`config.mk`:
```
export PLATFORM = asap7
export DESIGN_NAME = vga_timing_gen
export DESIGN_NICKNAME = d
export VERILOG_FILES = /design/src/rtl/vga_timing_pkg.sv /design/src/rtl/pix_strobe_gen.sv /design/src/rtl/vga_timing_gen.sv
export SDC_FILE = /design/constraint.sdc
export NUM_CORES = 1
export LEC_CHECK = 0
export BUFFER_PORTS_ARGS = -buffer_cell BUFx3_ASAP7_75t_R
export CORE_AREA = 1.5 1.5 8.7 8.9
export CORNER = BC
export DETAILED_ROUTE_END_ITERATION = 10
export DIE_AREA = 0 0 10.2 10.4
export PLACE_DENSITY = 0.8
export SETUP_SLACK_MARGIN = 10.0
export SLEW_MARGIN = 0
export SYNTH_ARGS = -nofsm -noshare
export SYNTH_HDL_FRONTEND = slang
export SYNTH_SLANG_ARGS = --single-unit
```
`constraint.sdc`:
```
# times in ps, capacitances in fF
create_clock -name clk -period 291 [get_ports clk]
set_input_delay 14.55 -clock clk [delete_from_list [all_inputs] [get_ports clk]]
set_output_delay 14.55 -clock clk [all_outputs]
set_load 2 [all_outputs]
```
`src/rtl/vga_timing_pkg.sv`:
```
// vga_timing_pkg: 640x480@60 segment defaults, RGB332 field layout and colour-bar encoding.
package vga_timing_pkg;
   localparam int H_ACTIVE_640 = 640;
   localparam int H_FP_640     = 16;
   localparam int H_SYNC_640   = 96;
   localparam int H_BP_640     = 48;
   localparam int V_ACTIVE_480 = 480;
   localparam int V_FP_480     = 10;
   localparam int V_SYNC_480   = 2;
   localparam int V_BP_480     = 33;
   localparam int R_W   = 3;
   localparam int G_W   = 3;
   localparam int B_W   = 2;
   localparam int RGB_W = R_W + G_W + B_W;
   typedef struct packed {
      logic de;
      logic hs;
      logic vs;
   } sync_t;
   // Bar 0 is black, bar 7 is white; each index bit lights one whole channel.
   function automatic logic [RGB_W-1:0] bar_rgb(input logic [2:0] bar);
      return {{R_W{bar[2]}}, {G_W{bar[1]}}, {B_W{bar[0]}}};
   endfunction
endpackage

```
`src/rtl/pix_strobe_gen.sv`:
```
// pix_strobe_gen: divides the system clock into a one-clk pixel strobe every CLK_DIV clocks.
module pix_strobe_gen #(
   parameter int CLK_DIV = 4
) (
   input  logic clk,
   input  logic rst,
   output logic pix_ce
);
   localparam int DW = CLK_DIV > 1 ? $clog2(CLK_DIV) : 1;
   logic [DW-1:0] r_div_cnt;
   always_ff @(posedge clk)
      if (rst || pix_ce) r_div_cnt <= '0;
      else r_div_cnt <= r_div_cnt + 1'b1;
   assign pix_ce = r_div_cnt == DW'(CLK_DIV - 1);
endmodule

```
`src/rtl/vga_timing_gen.sv`:
```
// vga_timing_gen: VGA counters, sync/enable decode and fetch-latency realignment of colour.
// Optional VGA_TEST_PATTERN_EN adds test_mode, which swaps pix_data for an 8-bar pattern.
module vga_timing_gen
   import vga_timing_pkg::*;
#(
   parameter int CLK_DIV   = 4,
   parameter int H_ACTIVE  = H_ACTIVE_640,
   parameter int H_FP      = H_FP_640,
   parameter int H_SYNC    = H_SYNC_640,
   parameter int H_BP      = H_BP_640,
   parameter int V_ACTIVE  = V_ACTIVE_480,
   parameter int V_FP      = V_FP_480,
   parameter int V_SYNC    = V_SYNC_480,
   parameter int V_BP      = V_BP_480,
   parameter bit HS_POL    = 1'b0,
   parameter bit VS_POL    = 1'b0,
   parameter int FETCH_LAT = 1,
   parameter int CNT_W     = 11
) (
   input  logic             clk,
   input  logic             rst,
`ifdef VGA_TEST_PATTERN_EN
   input  logic             test_mode,
`endif
   output logic [CNT_W-1:0] x,
   output logic [CNT_W-1:0] y,
   output logic             fetch_req,
   input  logic [RGB_W-1:0] pix_data,
   output logic [R_W-1:0]   red,
   output logic [G_W-1:0]   green,
   output logic [B_W-1:0]   blue,
   output logic             hs,
   output logic             vs,
   output logic             de,
   output logic             frame_start,
   output logic             line_start,
   output logic             pix_ce
);
   localparam int H_TOTAL = H_ACTIVE + H_FP + H_SYNC + H_BP;
   localparam int V_TOTAL = V_ACTIVE + V_FP + V_SYNC + V_BP;
   localparam int BAR_W   = H_ACTIVE / 8 > 0 ? H_ACTIVE / 8 : 1;
   logic             w_pix_ce, w_run, w_h_last, w_v_last;
   logic [CNT_W-1:0] r_h_cnt, r_v_cnt;
   sync_t            w_s0, w_dly;
   sync_t            r_pipe [FETCH_LAT];
   logic [RGB_W-1:0] w_rgb, r_rgb;
   logic             r_hs, r_vs, r_de;
   pix_strobe_gen #(.CLK_DIV(CLK_DIV)) u_strobe (
      .clk   (clk),
      .rst   (rst),
      .pix_ce(w_pix_ce)
   );
   always_comb begin
      w_h_last = r_h_cnt == CNT_W'(H_TOTAL - 1);
      w_v_last = r_v_cnt == CNT_W'(V_TOTAL - 1);
      w_s0.de  = r_h_cnt < CNT_W'(H_ACTIVE) && r_v_cnt < CNT_W'(V_ACTIVE);
      w_s0.hs  = r_h_cnt >= CNT_W'(H_ACTIVE + H_FP) && r_h_cnt < CNT_W'(H_ACTIVE + H_FP + H_SYNC);
      w_s0.vs  = r_v_cnt >= CNT_W'(V_ACTIVE + V_FP) && r_v_cnt < CNT_W'(V_ACTIVE + V_FP + V_SYNC);
      w_dly    = r_pipe[FETCH_LAT-1];
   end
`ifdef VGA_TEST_PATTERN_EN
   logic [2:0] w_bar;
   logic [2:0] r_bar_pipe [FETCH_LAT];
   assign w_bar = 3'(r_h_cnt / CNT_W'(BAR_W));
   // Bar index rides its own delay line so it lands with the matching sync.
   always_ff @(posedge clk)
      if (rst) for (int i = 0; i < FETCH_LAT; i++) r_bar_pipe[i] <= '0;
      else if (w_pix_ce) begin
         r_bar_pipe[0] <= w_bar;
         for (int i = 1; i < FETCH_LAT; i++) r_bar_pipe[i] <= r_bar_pipe[i-1];
      end
   assign w_rgb = test_mode ? bar_rgb(r_bar_pipe[FETCH_LAT-1]) : pix_data;
`else
   assign w_rgb = pix_data;
`endif
   always_ff @(posedge clk)
      if (rst) begin
         r_h_cnt <= '0;
         r_v_cnt <= '0;
         for (int i = 0; i < FETCH_LAT; i++) r_pipe[i] <= '0;
         r_rgb <= '0;
         r_de  <= 1'b0;
         r_hs  <= ~HS_POL;
         r_vs  <= ~VS_POL;
      end else if (w_pix_ce) begin
         r_h_cnt <= w_h_last ? '0 : r_h_cnt + 1'b1;
         if (w_h_last) r_v_cnt <= w_v_last ? '0 : r_v_cnt + 1'b1;
         r_pipe[0] <= w_s0;
         for (int i = 1; i < FETCH_LAT; i++) r_pipe[i] <= r_pipe[i-1];
         r_rgb <= w_dly.de ? w_rgb : '0;
         r_de  <= w_dly.de;
         r_hs  <= w_dly.hs ? HS_POL : ~HS_POL;
         r_vs  <= w_dly.vs ? VS_POL : ~VS_POL;
      end
   // With CLK_DIV=1 the strobe never drops, so pulses are held off during reset.
   assign w_run       = w_pix_ce & ~rst;
   assign fetch_req   = w_run & w_s0.de;
   assign line_start  = w_run & (r_h_cnt == '0);
   assign frame_start = line_start & (r_v_cnt == '0);
   assign x           = r_h_cnt;
   assign y           = r_v_cnt;
   assign {red, green, blue} = r_rgb;
   assign hs          = r_hs;
   assign vs          = r_vs;
   assign de          = r_de;
   assign pix_ce      = w_pix_ce;
endmodule

```
== Word level (Yosys, flattened, before mapping) ==
Memories as Yosys holds them, arrays and structs flattened.
Cells that the tools add are included.
Widths: inputs -> output; s select.
Word-level totals
  register bits: 35
  RAM bits: 3
  input port bits: 10
  output and inout bits: 37
  word-level logic and storage cells: 45
  memories: 1
Memories
  r_pipe: depth 1, width 3, rd ports 1, clocked after Yosys merged registers in 0, write ports 1, RTL line vga_timing_gen.sv:45  | sync_t r_pipe [FETCH_LAT];
Cells by class
  $add $sub $neg: 3
  order comparisons: 6
  equal/unequal tests: 3
  mux-type cells: 12
  bitwise logic cells: 5
  reductions and logical operators: 8
Operator list (count)
  $add 11x1->11 const B: 2
  $eq 11x10->1 const B: 2
  $logic_not 11->1: 2
  $lt 11x10->1 const B: 2
  $lt 11x9->1 const B: 2
  $mux 11: 2
  $ge 11x10->1 const B: 1
  $ge 11x9->1 const B: 1
  $mux 1: 8
  $mux 8: 1
  $and 1x1->1: 4
  $logic_and 1x1->1: 3
  $mux 3: 1
  $reduce_or 3->1: 1
  $add 2x1->2 const B: 1
  $eq 2x2->1 const B: 1
  $reduce_and 2->1: 1
  $logic_or 1x1->1: 1
  $not 1->1: 1

== Depth between registers and ports, before layout ==
Gate-level depths: netlist of run 1.
  depth in word-level cells: 6
  depth in mapped cells: 7

== By module ==
A second synthesis of run 1 with hierarchy kept.
Second synthesis, totals
  cells, all modules: 201
  area total of the unflattened synthesis: 25.442 um^2
Modules (own cells, without submodules)
  vga_timing_gen: times used 1, cells each 194, area an instance 24.319 um^2
  pix_strobe_gen: times used 1, cells each 7, area an instance 1.123 um^2

== Worst setup path before layout of run 1 ==
OpenSTA, ideal clock, no wires.
  path type: register -> register
  from: reg r_h_cnt[0] (netlist: x[0])
  to: reg r_v_cnt[10] (netlist: y[10])
  library setup time: 14.7 ps
  data arrival time: 197.4 ps
  required time: 276.3 ps
  path slack: 79.0 ps
  stages on the path, launching flop included: 8
  buffers on the path: 3
  period minus slack after synthesis: 212.0 ps
  cell sequence: DFFHQNx1 -> OR5x1 -> BUFx3 -> OR5x1 -> BUFx3 -> BUFx6f -> OR5x1 -> OAI21x1
Between the ends
  cells in the longest elaborated chain, start to end: 2
RTL lines
  start: declaration: RTL line vga_timing_gen.sv:43  | logic [CNT_W-1:0] r_h_cnt, r_v_cnt;
  start signal: assignment: RTL line vga_timing_gen.sv:86  | r_h_cnt <= w_h_last ? '0 : r_h_cnt + 1'b1;
  $eq 11x10->1: RTL line vga_timing_gen.sv:54  | w_h_last = r_h_cnt == CNT_W'(H_TOTAL - 1);
  $reduce_and 2->1 (no source line)
  end signal: assignment: RTL line vga_timing_gen.sv:87  | if (w_h_last) r_v_cnt <= w_v_last ? '0 : r_v_cnt + 1'b1;
  end: declaration: RTL line vga_timing_gen.sv:43
Every way passes these cells.
A chain may end at the register's enable or synchronous reset.

== Worst setup path after layout of run 1 ==
  from: reg u_strobe.r_div_cnt[0]
  to: out frame_start
Between the ends
  cells in the longest elaborated chain, start to end: 4
RTL lines
  start: declaration: RTL line pix_strobe_gen.sv:10  | logic [DW-1:0] r_div_cnt;
  start signal: assignment: RTL line pix_strobe_gen.sv:13  | else r_div_cnt <= r_div_cnt + 1'b1;
  $eq 2x2->1: RTL line pix_strobe_gen.sv:14  | assign pix_ce = r_div_cnt == DW'(CLK_DIV - 1);
  $and 1x1->1: RTL line vga_timing_gen.sv:96  | assign w_run = w_pix_ce & ~rst;
  $and 1x1->1: RTL line vga_timing_gen.sv:98  | assign line_start = w_run & (r_h_cnt == '0);
  $and 1x1->1: RTL line vga_timing_gen.sv:99  | assign frame_start = line_start & (r_v_cnt == '0);
  end: declaration: RTL line vga_timing_gen.sv:35  | output logic frame_start,
Every way passes these cells.

==> reports/qor.txt, run 1 <==
Status - finished clean
Fin. max-slew vios - 0
Clk pwr share - 0.284
Via density per instance - 6.32
Initial drt markers - 83
Crit Path Max Fanout - 16
CP Launch Type - register
Compound-gate portion of the synthesized area - 0.153
Critical path class - reg2out
Fraction of layout cells with a size suffix above 1 - 0.353
Register bit total from synthesis - 38
Total negative slack - 0 ps
Simple-gate portion of the synthesized area - 0.300
Setup Skew - 3.17 ps
Detail Placement HPWL - 384 um
Core box area - 50.4 um2
Postcts setup bufs - 0
Worst slack at placement - 62.1 ps
Cts repair resizes - 0
VDD IR max - 1.95 mV
CTS tree - done
Switching Power - 73.3 uW
Critical Path RT - 276 ps
Final WL - 525 um
Pwr/cell area - 9810 nW/um2
Post-Synthesis Cells - 216
R2R setup slack - 60 ps
Placer Congestion - 0.528
Footprint of the multi-input gates - 12.4 um2
Total grt overflow - 0
Post-synthesis xor/xnor area fraction - 0.0121
Min Tclk post-route - 254 ps
Vias in the first global route - 1837
CTS Hold Bufs - 17
Clk sinks - 38
Synth top area cells - DFFHQNx1, INVx1, AND3x1, OAI21x1, NAND2x1
Clock slew at reported path FFs - 24 ps
Residual DRC - 0
Ant. Diodes - 0
Netlist Area Pre-Place - 26.6 um2
Switching Fraction - 0.229
Top FF cell, synth - DFFHQNx1
Top Ports - 47
Post-synth top area cell - DFFHQNx1
First-pass DRT Iterations - 3
Hold endpoint - vs$_SDFFE_PP1P_
Min-Delay Path Class - in2reg
Max-capacitance violation count - 0
Final period util - 0.874
Register area share after synthesis - 0.416
Main combinational cell family by area after synthesis - simple AND/OR/NAND/NOR gates
Capturing element type of the critical path - output port
Synth Area per Inst - 0.123 um2
Rel. slew slack - 0.809
Fmax - 3930 MHz
Post-layout util - 0.646
Asr flop ratio synth - 0
DRT antenna net count - 0
Die Footprint - 106 um2
Final WS setup - 36.8 ps
H-tree levels - 2
Die height - 10.4 um
Yosys warns - 1
Gr usage total - 0.0619
Reg area - 11.1 um2
Worst R2R End - y[10]$_SDFFE_PP0P_
Syn_nets - 226
Final setup viols - 0
Worst r2r src - x[0]$_SDFFE_PP0P_
Root Buffer - BUFx2
Die width - 10.2 um
TritonCTS buffer count - 5
Starting Density - 0.528
P&R area growth vs syn - 22.5%
Final Hold Fails - 0
RSZ-0062 raised after global routing - no
Most instantiated cells after synthesis - DFFHQNx1, INVx1, AND3x1
Power share of the combinational group - 0.086
Row cnt - 26
Crit path DAT - 240 ps
Worst R2R Path Depth - 5
Pin count of the biggest net entering global routing - 32
Post-synth top area share - 0.416
First-pass GRT wire length - 851 um
Worst-Margin Slew - 61.0 ps
Via Count - 2029
DR WL/cell - 1.64 um
Clk Latency, worst-skew pair - 38 ps
Beginning of the worst hold path - rst
Cell-internal power - 246 uW
Nets - 280
Port buffer count - 46
Cell count of the worst hold path - 3
Share of power burned in registers - 0.630
Buffers from clock root to sink, at most - 2
Adder-Cell Fraction of Synth Area - 0
Leakage - 21.3 nW
Synth unique cells - 28
Top-count cell post-synth - DFFHQNx1
Fill cells - 269
-- state kept, by name (all words and copies together) (netlist names) --
signal	count
r_pipe	3
vs	1
x	11
hs	1
r_rgb	8
de	1
u_strobe.r_div_cnt	2
y	11
-- worst max path at each step --
stage	start	to	slack, ps	cells after the start
after floorplan	x[0]$_SDFFE_PP0P_	y[10]$_SDFFE_PP0P_	79	7
after CTS	u_strobe.r_div_cnt[0]$_SDFF_PP0_	frame_start	35	6
final	u_strobe.r_div_cnt[0]$_SDFF_PP0_	frame_start	37	6
after global routing	u_strobe.r_div_cnt[0]$_SDFF_PP0_	frame_start	28	6
after global placement	x[0]$_SDFFE_PP0P_	y[3]$_SDFFE_PP0P_	64	5
after detailed placement	x[0]$_SDFFE_PP0P_	y[3]$_SDFFE_PP0P_	62	5
-- cell type report --
class	count	share of cell area
tap	52	0.0465
sequential	38	0.340
clock buffer	6	0.0148
timing repair buffer	65	0.167
multi-input combinational	122	0.380
inverter	38	0.0515
-- metrics by stage --
| stage | instance area, um2 | power, mW | hold slack, ps | std cells |
|---|---|---|---|---|
| after floorplan | 26.6 | 0.225 | 16.5 | 216 |
| after global placement | 30.9 | 0.232 | 28.1 | 298 |
| after detailed placement | 30.9 | 0.232 | 28.3 | 298 |
| after CTS | 32.6 | 0.321 | 2.29 | 321 |
| after global routing | 32.6 | 0.328 | 1.37 | 321 |
| final | 32.6 | 0.320 | 3.70 | 321 |
-- worst max-delay path: stages (launching register included) --
cell	delay (ps)
DFFHQNx1	51
OR2x2	38
INVx2	20
AND3x1	23
AND4x1	25
AND5x1	29
BUFx3	15
-- power by group through the flow --
stage	combinational (mW)	clock (mW)	sequential [mW]
final	0.0275	0.0909	0.201
after global routing	0.0284	0.0976	0.202
after CTS	0.0273	0.0922	0.201
after detailed placement	0.0222	0	0.210
after global placement	0.0221	0	0.209
after floorplan	0.0157	0	0.209
-- placed cells by master (no fill, tap or decap) --
master    count
OAI21x1      12
OA21x2        1
OA211x2       5
AO21x1        7
NOR2x1        1
XNOR2x2       1
AO32x1        8
AND2x4        1
INVx2         1
XOR2x2        1
INVx1        37
OR4x1         7
DFFHQNx1     38
AOI21x1       2
OR3x1        14
OA31x2        1
AND4x1        5
AND2x2        5
OR5x1         5
AND5x1        4
BUFx4f        1
NAND2x1      14
BUFx2        22
BUFx3        48
NOR3x1        2
OR2x2         8
AND3x1       18
-- layer usage --
metal / global-route usage / routed length, um / vias to the layer above
M1: - / - / 840
M2: 0.142 / 210 / 1053
M3: 0.115 / 246 / 110
M4: 0.0270 / 49 / 26
M5: 0.0194 / 19 / 0
M6: 0 / 0 / 0
M7: 0 / 0 / -
-- cell families after synthesis --
family,after synthesis
xor gates and xnor gates,2
and+or+nand+nor,84
AOI/OAI and AO/OA,36
buffers and inverters,56
DFF,38
(Power assumes the default switching activity.)
==> run 2, diff against run 1 <==
- HOLD_SLACK_MARGIN: not set -> 8.0
==> run 2 against run 1 <==
  * First-iteration DRC count down 7.2%
  * Die area did not move
  * Utilization grew 0.29 points
  * Clock skew fell by 0.058 ps
  * Sequential power barely moved
  * Power grew 0.18%
  * Clock power about the same
  * Cell count increased by 0.62%
  * Critical endpoint unchanged
  * Largest cell class unchanged
==> reports/qor.txt, run 2 (synthesized netlist as in run 1, its figures left out) <==
DR WL/cell - 1.67 um
Worst-Margin Slew - 60.3 ps
Fmax - 3930 MHz
Clk sinks - 38
Vias in the first global route - 1850
Die height - 10.4 um
Power share of the combinational group - 0.088
Final WL - 539 um
Most frequent cells in the layout - BUFx3, DFFHQNx1, INVx1
Starting Density - 0.528
M4 Wirelength - 52 um
Switching Power - 73.4 uW
Initial drt markers - 77
Port buffer count - 46
Crit path largest cell delay - 51 ps
WL M3 - 259 um
Critical Path RT - 276 ps
Setup Skew - 3.11 ps
Dpl cell area - 30.9 um2
Clk pwr share - 0.284
Cell-internal power - 247 uW
DRT M2 WL - 207 um
Final Cell Area - 32.7 um2
TritonCTS buffer count - 5
H-tree levels - 2
Max-capacitance violation count - 0
Capturing element type of the critical path - output port
CP delay by family, top - simple AND/OR/NAND/NOR gates
Clock slew at reported path FFs - 24 ps
Total grt overflow - 0
Ant. Diodes - 0
Status - finished clean
First-pass GRT wire length - 870 um
Clk Latency, worst-skew pair - 38 ps
P&R area growth vs syn - 23.0%
Final period util - 0.874
Cell chain of the critical path - OR2x2, INVx2, AND3x1, AND4x1, AND5x1, BUFx3
Min-Delay Path Class - in2reg
Via density per instance - 6.45
Fraction of layout cells with a size suffix above 1 - 0.358
Min Tclk post-route - 254 ps
Via Count - 2083
Root Buffer - BUFx2
Die width - 10.2 um
Pwr/cell area - 9790 nW/um2
Residual DRC - 0
Slowest stage cell, crit path - DFFHQNx1
R2R setup slack - 59 ps
Worst path bufs/invs - 2
Top Ports - 47
CP Launch Type - register
Critical path class - reg2out
Final Hold Fails - 0
Pin count of the biggest net entering global routing - 32
Switching Fraction - 0.229
Gr usage total - 0.0635
Final setup viols - 0
DRT antenna net count - 0
Rel. slew slack - 0.812
Nets - 282
RSZ-0062 raised after global routing - no
Core box area - 50.4 um2
Fin. max-slew vios - 0
Row cnt - 26
Total negative slack - 0 ps
First-pass DRT Iterations - 2
CTS tree - done
Buffers from clock root to sink, at most - 2
Crit path DAT - 240 ps
Crit Path Max Fanout - 16
Die Footprint - 106 um2
Share of power burned in registers - 0.629
DR top layer - M5
Postcts setup bufs - 0
Detail Placement HPWL - 384 um
Placer Congestion - 0.528
Commonest non-fill, non-tap cell in the layout - BUFx3
Leakage - 21.4 nW
VDD IR max - 1.95 mV
## run 2: cell types whose count changed in the layout (fill, tap and decap cells not counted)
| cell | previous run | this run |
|---|---|---|
| BUFx2 | 22 | 24 |
## run 2: area by class of cell
type / count / area [um2]
clock buffers: 6 / 0.481
multi-input cells: 122 / 12.4
inverters: 38 / 1.68
repair buffers: 67 / 5.58
well taps: 52 / 1.52
flip-flops and latches: 38 / 11.1
fillers: 271 / 17.7
## run 2: stage by stage
step,cells,hold WS (ps),power (mW),setup slack [ps],util
floorplan,216,16.5,0.225,79.0,-
finish,323,10.5,0.320,36.6,0.649
detailed placement,298,28.3,0.232,62.1,0.612
global route,323,8.15,0.328,28.5,0.649
global placement,298,28.1,0.232,64.4,0.612
CTS,323,9.48,0.322,35.4,0.649
## run 2: metal layers
metal,vias up,track usage
M6,0,0
M7,-,0
M5,0,0.0194
M3,123,0.121
M4,26,0.0254
M2,1090,0.144
M1,844,-
## run 2: worst register-to-register path, stage by stage, from the launching register on
cell	delay (ps)
DFFHQNx1	50
OR5x1	53
OR5x1	36
BUFx3	31
OR5x1	46
OAI21x1	7
## run 2: final timing paths
path	startpoint	to	cells past startpoint
hold / removal	pix_data[4]	r_rgb[4]$_SDFFE_PP0P_	4
hold reg to reg	y[6]$_SDFFE_PP0P_	y[6]$_SDFFE_PP0P_	1
setup / recovery	u_strobe.r_div_cnt[0]$_SDFF_PP0_	frame_start	6
setup reg to reg	x[0]$_SDFFE_PP0P_	y[10]$_SDFFE_PP0P_	5
## run 2: power by group through the flow
stage / combinational, mW / sequential [mW] / clock [mW]
6_report: 0.0281 / 0.201 / 0.0908
4_1_cts: 0.0280 / 0.201 / 0.0922
2_1_floorplan: 0.0157 / 0.209 / 0
3_3_place_gp: 0.0221 / 0.209 / 0
5_1_grt: 0.0291 / 0.202 / 0.0976
3_5_place_dp: 0.0222 / 0.210 / 0
## run 2: what timing repair did
item	in CTS	in global routing
hold buffers	19	0
hold endpoints to repair	12	0
gates resized for setup	0	0
==> run 3, diff against run 2 <==
- ABC_AREA: not set -> 1
- CORE_AREA: 1.5 1.5 8.7 8.9 -> 1.5 1.5 9.1 9.3
- CTS_CLUSTER_DIAMETER: not set -> 5
- DIE_AREA: 0 0 10.2 10.4 -> 0 0 10.6 10.8
- PLACE_DENSITY: 0.8 -> 0.81
- SKIP_CTS_REPAIR_TIMING: not set -> 1
==> run 3 against run 2 <==
  * Register-to-register slack improved by 37 ps
  * Setup slack got worse by 1.1 ps
  * Critical path type unchanged
  * Critical endpoint unchanged
  * Sequential power barely moved
  * Combinational power barely moved
  * Global-route usage barely moved
  * Maximum frequency fell by 0.43%
  * Via count rose by 11%
  * Critical path depth rose by 1
==> reports/qor.txt, run 3 <==
Detail Placement HPWL - 464 um
Cell-internal power - 312 uW
Starting Density - 0.537
Min-Delay Path Class - in2reg
Most instantiated cells after synthesis - INVx1, DFFHQNx1, NAND2x1, NOR2x1, OAI21x1
Worst r2r src - x[8]$_SDFFE_PP0P_
Top FF cell, synth - DFFHQNx1
Vias in the first global route - 2091
Slowest stage cell, crit path - DFFHQNx1
Leakage - 24.9 nW
Netlist Area Pre-Place - 30.7 um2
Final Hold Fails - 0
Switching Power - 86.3 uW
Power share of the combinational group - 0.070
Most frequent cells in the layout - BUFx3, INVx1, DFFHQNx1
Die height - 10.8 um
Worst R2R End - y[8]$_SDFFE_PP0P_
Die width - 10.6 um
Worst setup path start - u_strobe.r_div_cnt[0]$_SDFF_PP0_
Critical Path RT - 276 ps
Fmax - 3910 MHz
Clk Latency, worst-skew pair - 39 ps
Post-synth top area cell - DFFHQNx1
Register bit total from synthesis - 38
First-pass DRT Iterations - 2
Root Buffer - BUFx2
RSZ-0062 raised after global routing - no
Gr usage total - 0.0636
Pin count of the biggest net entering global routing - 17
Syn_nets - 260
Worst-Margin Slew - 79.7 ps
VDD IR max - 4.28 mV
Row cnt - 28
Post-Synthesis Cells - 250
Asr flop ratio synth - 0
Rel. slew slack - 0.751
Final WL - 606 um
Buffers from clock root to sink, at most - 2
Crit Path Max Fanout - 13
Fin. max-slew vios - 0
Total negative slack - 0 ps
Clock slew at reported path FFs - 28 ps
Clk pwr share - 0.427
Synth top area cells - DFFHQNx1, NAND2x1, NOR2x1, INVx1, OAI21x1
DR WL/cell - 1.63 um
Capturing element type of the critical path - output port
M4 Wirelength - 47 um
Setup crit end - frame_start
Max-capacitance violation count - 0
Residual DRC - 0
CP Launch Type - register
Via density per instance - 6.20
Post-synth top area share - 0.361
Share of power burned in registers - 0.503
Placer Congestion - 0.539
Yosys warns - 1
Setup Skew - 3.65 ps
Switching Fraction - 0.217
Port buffer count - 46
First-pass GRT wire length - 937 um
Synth Area per Inst - 0.123 um2
Nets - 325
R2R setup slack - 97 ps
Via Count - 2305
Total grt overflow - 0
DRT M2 WL - 220 um
Ant. Diodes - 0
WL M3 - 310 um
Fraction of layout cells with a size suffix above 1 - 0.335
H-tree levels - 2
Final setup viols - 0
DRT antenna net count - 0
CTS tree - done
TritonCTS buffer count - 5
Register area share after synthesis - 0.361
Final period util - 0.878
Cell chain of the critical path - NOR2x2, NAND2x1, INVx1, AND4x1, NAND3x1, NOR2x1, BUFx3
P&R area growth vs syn - 24.6%
Clk sinks - 38
Top-count cell post-synth - INVx1
Die Footprint - 114 um2
Critical path class - reg2out
Initial drt markers - 48
Commonest non-fill, non-tap cell in the layout - BUFx3
Top Ports - 47
Crit path largest cell delay - 51 ps
Synth unique cells - 31
Worst R2R Path Depth - 7
Pwr/cell area - 10400 nW/um2
Worst Hold Slack - 12.6 ps
Core box area - 57.2 um2
Min Tclk post-route - 255 ps
Total power - 398 uW
Crit path DAT - 241 ps
Status - finished clean
-- run 3: stage by stage --
stage	area (um2)	worst slack, ps	util	cells
after floorplan	30.7	113	-	250
after detailed placement	35.7	86.1	0.624	345
after global routing	38.2	27.4	0.669	372
after CTS	36.8	37.6	0.645	353
final	38.2	35.5	0.669	372
after global placement	35.7	88.4	0.624	345
-- run 3: cell type report --
class / count / area, um2
multi-input combinational: 159 / 16.9
tap: 56 / 1.63
inverter: 45 / 1.98
fill: 322 / 18.9
sequential: 38 / 11.1
clock buffer: 8 / 1.15
timing repair buffer: 66 / 5.50
-- run 3: power groups by stage --
stage / registers [mW] / clock network (mW) / logic [mW]
after global placement: 0.208 / 0 / 0.0219
after global routing: 0.200 / 0.175 / 0.0292
after detailed placement: 0.208 / 0 / 0.0220
after CTS: 0.200 / 0.170 / 0.0221
final: 0.200 / 0.170 / 0.0279
after floorplan: 0.208 / 0 / 0.0160
-- run 3: how the worst min path moves through the flow --
stage | startpoint | to | slack, ps | cells after the start
floorplan | pix_data[0] | r_rgb[0]$_SDFFE_PP0P_ | 22 | 1
global placement | rst | y[10]$_SDFFE_PP0P_ | 28 | 2
detailed placement | rst | y[10]$_SDFFE_PP0P_ | 29 | 2
CTS | rst | y[10]$_SDFFE_PP0P_ | -16 | 2
global route | pix_data[6] | r_rgb[6]$_SDFFE_PP0P_ | 12 | 4
finish | pix_data[0] | r_rgb[0]$_SDFFE_PP0P_ | 13 | 4
-- run 3: cell families (layout without fill, tap and decap cells) --
logic type / Yosys count / after routing / synth area share
DFF: 38 / 38 / 0.361
buffers and inverters: 53 / 119 / 0.0884
AOI/OAI and AO/OA: 42 / 42 / 0.157
xor gates and xnor gates: 4 / 4 / 0.0209
and+or+nand+nor: 113 / 113 / 0.372
-- run 3: critical path: cells and delay by family (launching register included) --
kind          cells  cell delay (ps)
flops             1               51
simple gates      5               95
buf+inv           2               52
-- run 3: metal layers --
metal,global-route usage,part of all wire,vias up
M1,-,-,929
M2,0.130,0.36,1212
M3,0.132,0.51,125
M4,0.0245,0.078,39
M5,0.0220,0.046,0
M6,0,0,0
M7,0,0,-
